$ cat config.mk
export PLATFORM = asap7
export DESIGN_NAME = banco_registros_control
export DESIGN_NICKNAME = d
export VERILOG_FILES = /design/src/rtl/banco_regs_pkg.sv /design/src/rtl/banco_registros_control_reg_celda.sv /design/src/rtl/banco_registros_control.sv
export SDC_FILE = /design/constraint.sdc
export NUM_CORES = 1
export LEC_CHECK = 0
export BUFFER_PORTS_ARGS = -buffer_cell BUFx4_ASAP7_75t_R
export CAP_MARGIN = 10
export CORE_MARGIN = 1
export CORE_UTILIZATION = 44
export CORNER = BC
export CTS_CLUSTER_SIZE = 28
export DETAILED_ROUTE_END_ITERATION = 12
export RECOVER_POWER = 100
export SYNTH_ARGS = -nofsm -noshare
export SYNTH_HDL_FRONTEND = slang
export SYNTH_HIERARCHICAL = 1
export SYNTH_MINIMUM_KEEP_SIZE = 0
export SYNTH_SLANG_ARGS = --single-unit
$ cat constraint.sdc
# times in ps, capacitances in fF
create_clock -name clk -period 215 [get_ports clk]
set_clock_uncertainty 10 [all_clocks]
set_input_delay 43 -clock clk [delete_from_list [all_inputs] [get_ports clk]]
set_output_delay 43 -clock clk [all_outputs]
set_load 1 [all_outputs]
$ cat src/rtl/banco_regs_pkg.sv
// banco_regs_pkg: shared flag-mode encoding and bit-position helpers for the register bank.
package banco_regs_pkg;
    typedef enum logic {
        FLAG_MODE_MERGE = 1'b0,
        FLAG_MODE_W1C   = 1'b1
    } flag_mode_e;

    // GO sits just above the flags; interrupt enables start one bit above GO.
    function automatic int go_bit(int flag_w);
        return flag_w;
    endfunction

    function automatic int irqen_base(int flag_w);
        return flag_w + 1;
    endfunction
endpackage

$ cat src/rtl/banco_registros_control_reg_celda.sv
// reg_celda: one control/status register with byte-strobed writes, sticky flags and optional GO clear.
module reg_celda
    import banco_regs_pkg::*;
#(
    parameter int DATA_W    = 32,
    parameter int FLAG_W    = 2,
    parameter int FLAG_MODE = 0,
    parameter bit GO_EN     = 1'b0
) (
    input  logic                clk,
    input  logic                rst,
    input  logic                we,
    input  logic [DATA_W/8-1:0] strb,
    input  logic [DATA_W-1:0]   wd,
    input  logic [FLAG_W-1:0]   hs,
    input  logic                go_clr,
    output logic [DATA_W-1:0]   q
);
    localparam int GO_BIT = go_bit(FLAG_W);
    localparam bit W1C    = FLAG_MODE == int'(FLAG_MODE_W1C);

    logic [DATA_W-1:0] mask, d;
    logic [FLAG_W-1:0] f_base;

    always_comb begin
        mask = '0;
        for (int b = 0; b < DATA_W; b++) mask[b] = we & strb[b/8];
        d = (q & ~mask) | (wd & mask);
        f_base = (we & strb[0]) ? (W1C ? q[FLAG_W-1:0] & ~wd[FLAG_W-1:0] : wd[FLAG_W-1:0])
                                : q[FLAG_W-1:0];
        // hw_set is OR-ed last so it always beats a same-cycle clear
        d[FLAG_W-1:0] = f_base | hs;
        if (GO_EN && go_clr && !mask[GO_BIT]) d[GO_BIT] = 1'b0;
    end

    always_ff @(posedge clk or posedge rst) begin
        if (rst) q <= '0;
        else     q <= d;
    end
endmodule

$ cat src/rtl/banco_registros_control.sv
// banco_registros_control: bank of N_REGS control/status registers with GO handshake,
// registered read port and masked interrupt.
module banco_registros_control
    import banco_regs_pkg::*;
#(
    parameter int DATA_W    = 32,
    parameter int N_REGS    = 4,
    parameter int FLAG_W    = 2,
    parameter int FLAG_MODE = 0,
    parameter int ADDR_W    = (N_REGS > 1) ? $clog2(N_REGS) : 1
) (
    input  logic                     clk,
    input  logic                     rst,
    input  logic                     wr_en,
    input  logic [ADDR_W-1:0]        wr_addr,
    input  logic [DATA_W-1:0]        wr_data,
    input  logic [DATA_W/8-1:0]      wr_strb,
    input  logic [ADDR_W-1:0]        rd_addr,
    output logic [DATA_W-1:0]        rd_data,
    input  logic [N_REGS*FLAG_W-1:0] hw_set,
    input  logic                     done_i,
    output logic                     go_o,
    output logic                     irq_o
);
    localparam int GO_BIT     = go_bit(FLAG_W);
    localparam int IRQEN_BASE = irqen_base(FLAG_W);
    localparam int EN_REG     = (N_REGS > 1) ? 1 : 0;

    logic [DATA_W-1:0] regs [N_REGS];
    logic              irq_d;

    // Out-of-range write addresses match no cell, so they fall away here
    for (genvar g = 0; g < N_REGS; g++) begin : g_celda
        reg_celda #(
            .DATA_W   (DATA_W),
            .FLAG_W   (FLAG_W),
            .FLAG_MODE(FLAG_MODE),
            .GO_EN    (g == 0)
        ) u_celda (
            .clk   (clk),
            .rst   (rst),
            .we    (wr_en && int'(wr_addr) == g),
            .strb  (wr_strb),
            .wd    (wr_data),
            .hs    (hw_set[g*FLAG_W +: FLAG_W]),
            .go_clr(done_i),
            .q     (regs[g])
        );
    end

    assign go_o = regs[0][GO_BIT];

    always_comb begin
        irq_d = 1'b0;
        for (int i = 0; i < N_REGS; i++)
            irq_d |= (|regs[i][FLAG_W-1:0]) & regs[EN_REG][IRQEN_BASE+i];
    end

    always_ff @(posedge clk or posedge rst) begin
        if (rst) begin
            rd_data <= '0;
            irq_o   <= 1'b0;
        end else begin
            rd_data <= (int'(rd_addr) < N_REGS) ? regs[rd_addr] : '0;
            irq_o   <= irq_d;
        end
    end
endmodule

Word-level counts from Yosys, hierarchy flattened. Cells that the tools add are included.

Input port bits: 52. Bits in registers: 161. Output and inout port bits: 34. Logic and storage cells: 73.

Bitwise gates (word level): 44. Multiplexer cells: 8. Reductions and logical operators: 11. Magnitude comparators: 1. Eq/ne operators: 3.

Operators by type and width (number): 32-bit bitwise AND (8); 32-bit NOT (4); 32-bit bitwise OR (4); 32-bit binary-select mux with 2-bit select (1); 32-bit 2-to-1 mux (2); 1-bit bitwise AND (20); 2-bit 2-to-1 mux (4); 2-bit bitwise OR (4); 2-bit OR reduction (4); 1-bit logical AND (5); 2-bit equality test (second input constant) (2); 3-bit greater-or-equal comparator (second input constant) (1); 2-bit NOT with 3-bit output (1); 1-bit bitwise OR (3); 2-bit by 1-bit equality test with 1-bit output (second input constant) (1); 2-bit zero test (1); 1-bit zero test (1); 1-bit 2-to-1 mux (1).

Longest topological paths before layout. Gate-level depths: netlist of the first run.

Depth after elaboration: 7. Depth in mapped cells: 6. Depth with buffers taken out: 5.

Hierarchy. The synthesis of the first run kept the hierarchy.

Modules (own cells, without submodules): reg_celda at g_celda[1].u_celda ... (instances 3, cells an instance 140, seq. area each 12.131 um^2, area each 21.345 um^2); banco_registros_control (instances 1, cells an instance 324, seq. area each 12.510 um^2, area each 38.418 um^2); reg_celda at g_celda[0].u_celda (instances 1, cells an instance 140, seq. area each 12.131 um^2, area each 21.141 um^2).

Least setup slack after synthesis of the first run. Ideal clock, no wire load.

Path kind: input to register. Start: input wr_addr[1]. End: register g_celda[1].u_celda.q[16]. Buffers on the path: 1. Stages on the path: 6. Arrival time: 150.9 ps. Required time: 190.4 ps. Setup slack: 39.4 ps. Path through: INVx1 > AND3x1 > NAND2x2 > BUFx12f > NAND2x1 > OA21x2.

Word-level cells in the longest chain between the ends: 6. Elaborated cells between the ends (all ways): 7. Classes of those cells: 1 x eq/ne; 5 x bitwise; 1 x reduce/logical.

Ends and longest elaborated chain: start, declared (RTL line banco_registros_control.sv:15) `input logic [ADDR_W-1:0] wr_addr,`; 2-bit equality test * (RTL line banco_registros_control.sv:42) `.we (wr_en && int'(wr_addr) == g),`; 1-bit logical AND * (RTL line banco_registros_control.sv:42); 1-bit bitwise AND * (RTL line banco_registros_control_reg_celda.sv:27) `for (int b = 0; b < DATA_W; b++) mask[b] = we & strb[b/8];`; 32-bit NOT (RTL line banco_registros_control_reg_celda.sv:28) `d = (q & ~mask) | (wd & mask);`; 32-bit bitwise AND (RTL line banco_registros_control_reg_celda.sv:28); 32-bit bitwise OR * (RTL line banco_registros_control_reg_celda.sv:28); end signal, assigned (RTL line banco_registros_control_reg_celda.sv:37) `if (rst) q <= '0;`; end signal, assigned (RTL line banco_registros_control_reg_celda.sv:38) `else q <= d;`; end, declared (RTL line banco_registros_control_reg_celda.sv:17) `output logic [DATA_W-1:0] q`.

Mark *: on every way between the ends. The rest lies on a longest branch, timed or not.

Worst setup path after layout of the first run.
Start: register g_celda[0].u_celda.q[2]. End: output go_o.

RTL lines: start, declared (RTL line banco_registros_control_reg_celda.sv:17); start signal, assigned (RTL line banco_registros_control_reg_celda.sv:37); start signal, assigned (RTL line banco_registros_control_reg_celda.sv:38); end, declared (RTL line banco_registros_control.sv:22) `output logic go_o,`.

No word-level cell between the ends.

==> impl_metrics.env, run 1 <==
export IMPL_fmax_mhz=5190
export IMPL_grt_pass1_vias=7315
export IMPL_diodes=0
export IMPL_clkSinkCount=161
export IMPL_fp_dieH_um=18.8
export IMPL_overflow=0
export IMPL_pwr_share_comb=0.256
export IMPL_cp_slowest_cell="DFFASRHQNx1"
export IMPL_fin_nets=1256
export IMPL_cp_buffers_inverters=2
export IMPL_antenna_left=0
export IMPL_ctsResizeCount=0
export IMPL_placed_cell_area_um2=138
export IMPL_path_class="register to primary output"
export IMPL_worst_slack_ps=22.3
export IMPL_power_switching_mw=1.04
export IMPL_synth_seq_area_share=0.494
export IMPL_root_buffer="BUFx4"
export IMPL_swShare=0.313
export IMPL_min_path_type="input pin to register"
export IMPL_slew_violations=0
export IMPL_synthTopCellsByArea="DFFASRHQNx1, NAND2x1, OA21x2"
export IMPL_leakage_nw=76.0
export IMPL_synthesis_area_um2=124
export IMPL_relSlewSlack=0.624
export IMPL_drt_first_pass_iters=3
export IMPL_pwr_share_clk=0.317
export IMPL_worst_ep_required_time_ps=162
export IMPL_io_buffers=85
export IMPL_crit_fanout=2
export IMPL_preCtsSetupSlack_ps=5.58
export IMPL_core_area_um2=275
export IMPL_grt_use_total=0.0833
export IMPL_routedWlPerCell_um=1.72
export IMPL_fin_setup_tns_ps=0
export IMPL_grt_start_max_net_pins=56
export IMPL_ys_ff_latch=161
export IMPL_timing_hold_ws_ps=3.44
export IMPL_fp_dieW_um=18.8
export IMPL_endpoint_kind="primary output"
export IMPL_rows=61
export IMPL_cap_violations=0
export IMPL_vias=8023
export IMPL_final_design_area_no_fill_um2=149
export IMPL_placed_cells=1227
export IMPL_tritoncts="built"
export IMPL_netlist_area_leader_share=0.494
export IMPL_cts_max_level=4
export IMPL_drt_wl_total_um=2300
export IMPL_critPathTopFamily="flip-flops"
export IMPL_synth_area_per_cell_um2=0.140
export IMPL_worstSkewPairLatency_ps=65
export IMPL_start_util=0.450
export IMPL_m3_length_um=1130
export IMPL_hold_viol=0
export IMPL_drcViolationCount=0
export IMPL_layout_drive_gt1_share=0.362
export IMPL_viasPerCell=5.99
export IMPL_layoutNonFillerInstCount=1339
export IMPL_critPathArrivalTime_ps=140
export IMPL_max_stage_delay_ps=46
export IMPL_wl_m4_um=158
export IMPL_seq_power_share=0.427
export IMPL_period_minus_slack_ps=193
export IMPL_drt_iter0_markers=139
export IMPL_p_int_mw=2.29
export IMPL_wl_m2_um=946
export IMPL_area_growth_pct=20.7
export IMPL_grt_pass1_wl_um=3680
export IMPL_tightest_slew_ps=120
export IMPL_clock_path_buffers=2
export IMPL_critPathLaunchType="register"
export IMPL_synth_largest_area_cell="DFFASRHQNx1"
export IMPL_ys_warn_count=36
export IMPL_yosysUniqueCellTypes=18
export IMPL_place_congestion=0.541
export IMPL_die_area_um2=352
export IMPL_dp_hpwl_um=1520
export IMPL_path_cells="INVx1 -> BUFx4"
export IMPL_p_per_area_nw_per_um2=22300
export IMPL_rsz0062_at_grt="false"
export IMPL_cts_buffers_inserted=17
export IMPL_finalCritPeriodShare=0.896
export IMPL_clkTransAtPathRegs_ps=14
export IMPL_setup_violations=0
export IMPL_outcome="completed"
export IMPL_ios=86
export IMPL_syn_inst=884
export IMPL_vdd_ir_drop_max_uv=9320
## worst register-to-register path: stages, from the launching register on
cell and delay [ps]:
DFFASRHQNx1 48, INVx1 15, NAND2x1 7, OA211x2 29, NOR2x2 7
## routing by layer
layer  global-route usage  share of wire  vias up
M1                      -              -     3135
M2                  0.198           0.41     4488
M3                  0.167           0.49      336
M4                 0.0231          0.069       64
M5                 0.0216          0.028        0
M6                      0              0        0
M7                      0              0        -
## cells in the final DEF, fill, tap and decap left out, types with 4 or more instances in the layout
cell	Yosys	final
AND3x1	4	4
INVx1	233	233
NAND2x1	191	207
OA211x2	64	64
DFFASRHQNx1	161	161
BUFx10	0	16
INVx5	0	5
BUFx2	10	93
AO21x1	8	8
NOR2x2	32	32
OA21x2	124	124
TIEHIx1	5	161
CKINVDCx6p67	0	5
BUFx4	0	85
OR2x2	8	8
## state kept, by name, summed over array words and instances, names as in the netlist
signal             flops
g_celda.u_celda/q    128
rd_data               32
irq_o                  1
## per-stage QoR
step / utilization / power (mW)
final: 0.543 / 3.33
after global routing: 0.543 / 3.44
after CTS: 0.544 / 3.35
after detailed placement: 0.502 / 2.27
after global placement: 0.502 / 2.27
after floorplan: - / 2.12
## cells by family after synthesis
logic type / synth area share
buffers and inverters: 0.134
other: 0.00177
DFF: 0.494
and+or+nand+nor: 0.201
AOI/OAI and AO/OA: 0.169
## power by group through the flow
stage          Sequential [mW]  Combinational [mW]  Clock [mW]
3_3_place_gp              1.44               0.826           0
2_1_floorplan             1.43               0.688           0
4_1_cts                   1.42               0.860        1.07
5_1_grt                   1.43               0.903        1.10
6_report                  1.42               0.853        1.05
3_5_place_dp              1.44               0.830           0
## cell type report
cell class                 count  area (um^2)
fill                        1538          126
sequential                   161         61.0
multi-input combinational    449         44.9
timing repair buffer         181         15.8
inverter                     233         10.2
tie                          161         7.04
clock buffer                  18         3.60
tap                          122         3.56
clock inverter                14         3.08
## worst paths after layout
check | from | end | slack [ps] | cells after the start
min in group asynchronous | rst | g_celda[1].u_celda/q[31] | 8 | 3
min | wr_data[17] | g_celda[3].u_celda/q[17] | 3 | 3
max in group asynchronous | rst | g_celda[1].u_celda/q[19] | 102 | 4
max reg2reg | g_celda[2].u_celda/q[1] | rd_data[1] | 84 | 4
min reg2reg | g_celda[0].u_celda/q[27] | g_celda[0].u_celda/q[27] | 38 | 2
max | g_celda[0].u_celda/q[2] | go_o | 22 | 2
## cells in the mapped netlist
cell,number
TIEHIx1,5
BUFx3,2
AO21x1,8
AND3x1,4
BUFx4f,1
INVx1,233
OA21x2,124
OR4x1,1
DFFASRHQNx1,161
BUFx6f,6
NAND2x1,191
OA211x2,64
BUFx2,10
BUFx12f,17
OAI21x1,1
OR2x2,8
NOR2x2,32
NAND2x2,16
## what timing repair did
| item | in CTS | in global routing |
|---|---|---|
| hold buffers | 66 | 14 |
| endpoints found under the setup margin | 0 | 0 |
| endpoints found under the hold margin | 167 | 28 |
| setup buffers | 0 | 0 |
No activity file was read; power rests on OpenSTA's default activity.
==> run 2, diff against run 1 <==
--- a/config.mk
+++ b/config.mk
@@ -5,6 +5,7 @@
 export SDC_FILE = /design/constraint.sdc
 export NUM_CORES = 1
 export LEC_CHECK = 0
+export ABC_AREA = 1
 export BUFFER_PORTS_ARGS = -buffer_cell BUFx4_ASAP7_75t_R
 export CAP_MARGIN = 10
 export CORE_MARGIN = 1
@@ -13,6 +14,7 @@
 export CTS_CLUSTER_SIZE = 28
 export DETAILED_ROUTE_END_ITERATION = 12
 export RECOVER_POWER = 100
+export SLEW_MARGIN = 20
 export SYNTH_ARGS = -nofsm -noshare
 export SYNTH_HDL_FRONTEND = slang
 export SYNTH_HIERARCHICAL = 1
==> constraint.sdc (replaced) <==
# times in ps, capacitances in fF
create_clock -name clk -period 215 [get_ports clk]
set_clock_uncertainty 10 [all_clocks]
set_input_delay 43 -clock clk [delete_from_list [all_inputs] [get_ports clk]]
set_output_delay 43 -clock clk [all_outputs]
set_load 2 [all_outputs]
==> impl_metrics.env, run 2 <==
export IMPL_synth_seq_area_share=0.432
export IMPL_synth_comb_area_leader="simple AND/OR/NAND/NOR gates"
export IMPL_synth_adder_area_share=0
export IMPL_fin_nets=1431
export IMPL_cts_post_setup_buffers_inserted=0
export IMPL_drt_wl_total_um=2410
export IMPL_drcViolationCount=0
export IMPL_largestRegisters="g_celda.u_celda/q (128), rd_data (32), irq_o (1)"
export IMPL_dp_hpwl_um=1660
export IMPL_relSlewSlack=0.513
export IMPL_slew_violations=0
export IMPL_synth_simple_area_share=0.390
export IMPL_critPathArrivalTime_ps=142
export IMPL_async_reset_ff_frac=1.00
export IMPL_setup_violations=0
export IMPL_synth_most_common_cell="NOR2x1"
export IMPL_ys_ff_latch=161
export IMPL_layout_common_cells="NOR2x1, INVx1, DFFASRHQNx1, TIEHIx1, AND2x2"
export IMPL_fp_dieW_um=19.9
export IMPL_worstSkewPairLatency_ps=63
export IMPL_clkTransAtPathRegs_ps=14
export IMPL_viasPerCell=5.46
export IMPL_cts_max_level=4
export IMPL_crit_fanout=2
export IMPL_worst_ep_required_time_ps=162
export IMPL_critPathLaunchType="register"
export IMPL_fmax_mhz=5130
export IMPL_wl_m2_um=1020
export IMPL_grt_pass1_vias=7797
export IMPL_layoutNonFillerInstCount=1524
export IMPL_leakage_nw=91.1
export IMPL_cts_buffers_inserted=17
export IMPL_fp_dieH_um=19.9
export IMPL_pwr_share_clk=0.296
export IMPL_synthesis_area_um2=141
export IMPL_finalCritPeriodShare=0.907
export IMPL_grt_pass1_wl_um=3910
export IMPL_path_class="register to primary output"
export IMPL_grt_start_max_net_pins=46
export IMPL_ys_warn_count=36
export IMPL_root_buffer="BUFx4"
export IMPL_diodes=0
export IMPL_overflow=0
export IMPL_cap_violations=0
export IMPL_wl_m4_um=125
export IMPL_clkSinkCount=161
export IMPL_drt_iter0_markers=85
export IMPL_yosys_top_cells_count="NOR2x1, INVx1, DFFASRHQNx1"
export IMPL_placed_cells=1432
export IMPL_final_common_cell="NOR2x1"
export IMPL_ys_flop_type="DFFASRHQNx1"
export IMPL_synth_largest_area_cell="DFFASRHQNx1"
export IMPL_period_minus_slack_ps=195
export IMPL_core_area_um2=319
export IMPL_routedWlPerCell_um=1.58
export IMPL_largest_reg_flops=128
export IMPL_synthTopCellsByArea="DFFASRHQNx1, NOR2x1, AND2x2"
export IMPL_vias=8326
export IMPL_syn_inst=1076
export IMPL_area_growth_pct=17.1
export IMPL_vdd_ir_drop_max_uv=6450
export IMPL_power_switching_mw=1.06
export IMPL_r2r_slack_ps=95
export IMPL_min_path_type="input pin to register"
export IMPL_clock_path_buffers=2
export IMPL_synth_compound_area_frac=0.0636
export IMPL_m3_length_um=1200
export IMPL_io_buffers=85
export IMPL_p_per_area_nw_per_um2=20500
export IMPL_tightest_slew_ps=156
export IMPL_pwr_share_comb=0.294
export IMPL_synth_area_per_cell_um2=0.131
export IMPL_layout_drive_gt1_share=0.315
export IMPL_seq_power_share=0.410
export IMPL_ios=86
export IMPL_n_fill_cell=1845
export IMPL_fin_setup_tns_ps=0
export IMPL_rsz0062_at_grt="false"
export IMPL_swShare=0.312
export IMPL_yosysUniqueCellTypes=18
export IMPL_die_area_um2=396
export IMPL_grt_use_total=0.0791
export IMPL_top_register="g_celda.u_celda/q"
export IMPL_drt_first_pass_iters=4
export IMPL_tritoncts="built"
export IMPL_hold_viol=0
export IMPL_p_int_mw=2.33
export IMPL_rows=66
export IMPL_yosys_area_share_xor_xnor=0
export IMPL_place_congestion=0.532
export IMPL_netlist_area_leader_share=0.432
export IMPL_endpoint_kind="primary output"
export IMPL_antenna_left=0
export IMPL_outcome="completed"
export IMPL_start_util=0.443
==> run 2: changes by cell type after synthesis, sizes merged, moves of 64 or more <==
| cell | change |
|---|---|
| AND2 | +185 |
| OAI21 | +68 |
| NOR2 | +271 |
| NAND2 | -141 |
| OA21 | -124 |
| OA211 | -64 |
==> run 2: path summary, 6_finish.rpt <==
kind                                            end                      from  cells after the start
hold reg to reg            g_celda[0].u_celda/q[25]  g_celda[0].u_celda/q[25]                      2
min in group asynchronous  g_celda[0].u_celda/q[21]                       rst                      3
setup reg to reg                        rd_data[31]  g_celda[0].u_celda/q[31]                      5
setup / recovery                               go_o   g_celda[0].u_celda/q[2]                      2
hold / removal             g_celda[0].u_celda/q[20]               wr_data[20]                      4
max in group asynchronous  g_celda[0].u_celda/q[27]                       rst                      4
==> run 2: power by group through the flow <==
stage               Clock (mW)  Combinational, mW  Sequential [mW]
floorplan                    0              0.829             1.40
global placement             0              0.981             1.41
detailed placement           0              0.989             1.41
CTS                       1.02               1.01             1.39
global route              1.05               1.06             1.40
finish                    1.00               1.00             1.39
==> run 2: stage by stage <==
step / total power, mW / util / hold slack [ps] / worst slack, ps / instance area (um^2)
after floorplan: 2.23 / - / 31.9 / 45.9 / 148
after global placement: 2.39 / 0.494 / 38.8 / 2.19 / 157
after detailed placement: 2.40 / 0.494 / 38.8 / 2.02 / 157
after CTS: 3.43 / 0.522 / 0.310 / 17.9 / 166
after global routing: 3.51 / 0.519 / 0.774 / 12.6 / 165
final: 3.39 / 0.519 / 4.01 / 20.1 / 165
==> run 2: worst max-delay path, stage by stage (launching register included) <==
cell and delay, ps:
DFFASRHQNx1 45, INVx1 12, BUFx4 20
==> run 2: layer usage <==
| layer | vias up | share of wire | global-route usage |
|---|---|---|---|
| M7 | - | 0 | 0 |
| M6 | 0 | 0 | 0 |
| M5 | 0 | 0.029 | 0.0217 |
| M4 | 66 | 0.052 | 0.0177 |
| M3 | 243 | 0.50 | 0.162 |
| M2 | 4532 | 0.42 | 0.186 |
| M1 | 3485 | - | - |
==> run 2: cells by family after synthesis <==
| family | count (synthesis) |
|---|---|
| and+or+nand+nor | 558 |
| buffers and inverters | 275 |
| AOI/OAI and AO/OA | 77 |
| other | 5 |
| DFF | 161 |
==> run 2: final cells by class <==
cell class	count	area, um^2	area share
tie cells	161	7.04	0.0426
inverters	238	10.4	0.0632
clock inverters	8	0.627	0.00379
clock buffers	24	4.30	0.0260
multi-input cells	635	63.1	0.382
flip-flops and latches	161	61.0	0.369
well taps	132	3.85	0.0233
repair buffers	165	14.9	0.0901
==> run 2: repair_timing <==
item | CTS | global route
resized for setup | 0 | 0
hold buffers | 58 | 2
endpoints found under the hold margin | 149 | 2
==> run 3, diff against run 2 <==
--- a/config.mk
+++ b/config.mk
@@ -6,13 +6,14 @@
 export NUM_CORES = 1
 export LEC_CHECK = 0
 export ABC_AREA = 1
-export BUFFER_PORTS_ARGS = -buffer_cell BUFx4_ASAP7_75t_R
+export BUFFER_PORTS_ARGS = -buffer_cell BUFx2_ASAP7_75t_R
 export CAP_MARGIN = 10
 export CORE_MARGIN = 1
 export CORE_UTILIZATION = 44
 export CORNER = BC
 export CTS_CLUSTER_SIZE = 28
 export DETAILED_ROUTE_END_ITERATION = 12
+export GPL_TIMING_DRIVEN = 0
 export RECOVER_POWER = 100
 export SLEW_MARGIN = 20
 export SYNTH_ARGS = -nofsm -noshare
==> impl_metrics.env, run 3 (same netlist as run 2, synthesis figures left out) <==
export IMPL_hold_viol=0
export IMPL_largest_reg_flops=128
export IMPL_setup_violations=0
export IMPL_m3_length_um=1360
export IMPL_min_path_type="input pin to register"
export IMPL_pwr_share_clk=0.317
export IMPL_slew_violations=0
export IMPL_io_buffers=83
export IMPL_endpoint_kind="primary output"
export IMPL_worstSetupEndpoint="go_o"
export IMPL_placed_cells=1447
export IMPL_critPathLaunchType="register"
export IMPL_clkTransAtPathRegs_ps=14
export IMPL_cap_violations=0
export IMPL_root_buffer="BUFx4"
export IMPL_worst_ep_required_time_ps=162
export IMPL_drt_wl_total_um=2740
export IMPL_drt_iter0_markers=90
export IMPL_dp_hpwl_um=1870
export IMPL_pwr_share_comb=0.282
export IMPL_fin_nets=1490
export IMPL_overflow=0
export IMPL_fp_dieH_um=19.9
export IMPL_seq_power_share=0.401
export IMPL_largestRegisters="g_celda.u_celda/q (128), rd_data (32), irq_o (1)"
export IMPL_n_fill_cell=1883
export IMPL_final_common_cell="NOR2x1"
export IMPL_max_stage_delay_ps=45
export IMPL_p_int_mw=2.38
export IMPL_tightest_slew_ps=237
export IMPL_cts_buffers_inserted=17
export IMPL_antenna_left=0
export IMPL_ios=86
export IMPL_fmax_mhz=5240
export IMPL_r2r_start="g_celda[0].u_celda/q[0]"
export IMPL_viasPerCell=5.44
export IMPL_vias=8609
export IMPL_vdd_ir_drop_max_uv=7390
export IMPL_grt_pass1_wl_um=4270
export IMPL_place_congestion=0.552
export IMPL_drcViolationCount=0
export IMPL_diodes=0
export IMPL_area_growth_pct=18.5
export IMPL_relSlewSlack=0.259
export IMPL_wl_m2_um=1120
export IMPL_fp_dieW_um=19.9
export IMPL_crit_fanout=2
export IMPL_core_area_um2=319
export IMPL_clkSinkCount=161
export IMPL_start_util=0.443
export IMPL_top_register="g_celda.u_celda/q"
export IMPL_top_layer="M5"
export IMPL_rsz0062_at_grt="false"
export IMPL_fin_setup_tns_ps=0
export IMPL_critPathArrivalTime_ps=138
export IMPL_path_class="register to primary output"
export IMPL_seqCellArea_um2=61.0
export IMPL_ctsResizeCount=0
export IMPL_wl_m4_um=165
export IMPL_layout_common_cells="NOR2x1, INVx1, BUFx2"
export IMPL_cts_max_level=4
export IMPL_swShare=0.309
export IMPL_grt_start_max_net_pins=34
export IMPL_outcome="completed"
export IMPL_clock_path_buffers=2
export IMPL_power_switching_mw=1.06
export IMPL_routedWlPerCell_um=1.73
export IMPL_finalCritPeriodShare=0.887
export IMPL_r2r_slack_ps=93
export IMPL_worstSkewPairLatency_ps=64
export IMPL_multi_input_area_um2=61.6
export IMPL_reg2reg_to="g_celda[0].u_celda/q[0]"
export IMPL_layout_drive_gt1_share=0.343
export IMPL_grt_use_total=0.0889
export IMPL_cp_slowest_cell="DFFASRHQNx1"
export IMPL_leakage_nw=90.9
export IMPL_period_minus_slack_ps=191
export IMPL_grt_pass1_vias=8160
export IMPL_drt_first_pass_iters=3
export IMPL_tritoncts="built"
export IMPL_path_cells="INVx1 -> BUFx2"
export IMPL_reg2reg_depth=5
export IMPL_layoutNonFillerInstCount=1583
export IMPL_rows=66
export IMPL_p_per_area_nw_per_um2=20600
export IMPL_die_area_um2=396
export IMPL_worstSetupStartpoint="g_celda[0].u_celda/q[2]"
run 3: cell types whose count changed in the layout (fill, tap and decap cells not counted), moves of 3 or more:
cell,change
BUFx12,+3
BUFx2,+130
AND2x2,+26
AND2x4,-26
BUFx4,-83
INVx3,-5
BUFx6f,+11
BUFx3,-3
run 3: power groups by stage:
stage	sequential, mW	combinational (mW)	clock (mW)
after global routing	1.40	1.03	1.14
final	1.38	0.971	1.09
after CTS	1.40	1.01	1.11
after global placement	1.42	0.967	0
after floorplan	1.40	0.829	0
after detailed placement	1.42	0.973	0
run 3: metrics by stage:
| step | worst slack [ps] | utilization | power [mW] | hold WS, ps | area, um^2 |
|---|---|---|---|---|---|
| after global placement | 10.8 | 0.496 | 2.38 | 38.7 | 158 |
| after floorplan | 45.9 | - | 2.23 | 31.9 | 148 |
| after detailed placement | 8.98 | 0.496 | 2.39 | 38.7 | 158 |
| after CTS | 21.8 | 0.534 | 3.52 | 0.200 | 170 |
| final | 24.3 | 0.525 | 3.45 | 2.23 | 167 |
| after global routing | 17.3 | 0.525 | 3.56 | 0.664 | 167 |
run 3: cell type report:
cell class / instances / share of cell area
Multi-Input combinational cell: 635 / 0.368
Sequential cell: 161 / 0.365
Timing Repair Buffer: 187 / 0.0815
Inverter: 238 / 0.0624
Tie cell: 161 / 0.0421
Clock buffer: 27 / 0.0299
Buffer: 37 / 0.0255
Tap cell: 132 / 0.0230
Clock inverter: 5 / 0.00270
run 3: critical path: cells and delay by family, from the launching register on:
family                 cells  cell delay [ps]
buffers and inverters      2               28
flip-flops                 1               45
run 3: layer usage:
metal  GRT usage  vias to the layer above
M1             -                     3603
M3         0.183                      299
M7             0                        -
M4        0.0191                       69
M6             0                        0
M2         0.206                     4638
M5        0.0254                        0
run 3: what timing repair did:
item                      CTS  global route
setup buffers               0             0
hold buffers               91             5
hold endpoints to repair  130            32
run 3: how the worst min path moves through the flow:
stage / cells past startpoint / end / from
final: 4 / g_celda[2].u_celda/q[12] / wr_data[12]
after global routing: 4 / g_celda[1].u_celda/q[2] / wr_data[2]
after CTS: 4 / g_celda[3].u_celda/q[6] / wr_data[6]
after detailed placement: 2 / g_celda[2].u_celda/q[4] / g_celda[2].u_celda/q[4]
after global placement: 2 / g_celda[3].u_celda/q[18] / g_celda[3].u_celda/q[18]
after floorplan: 2 / g_celda[0].u_celda/q[0] / hw_set[0]
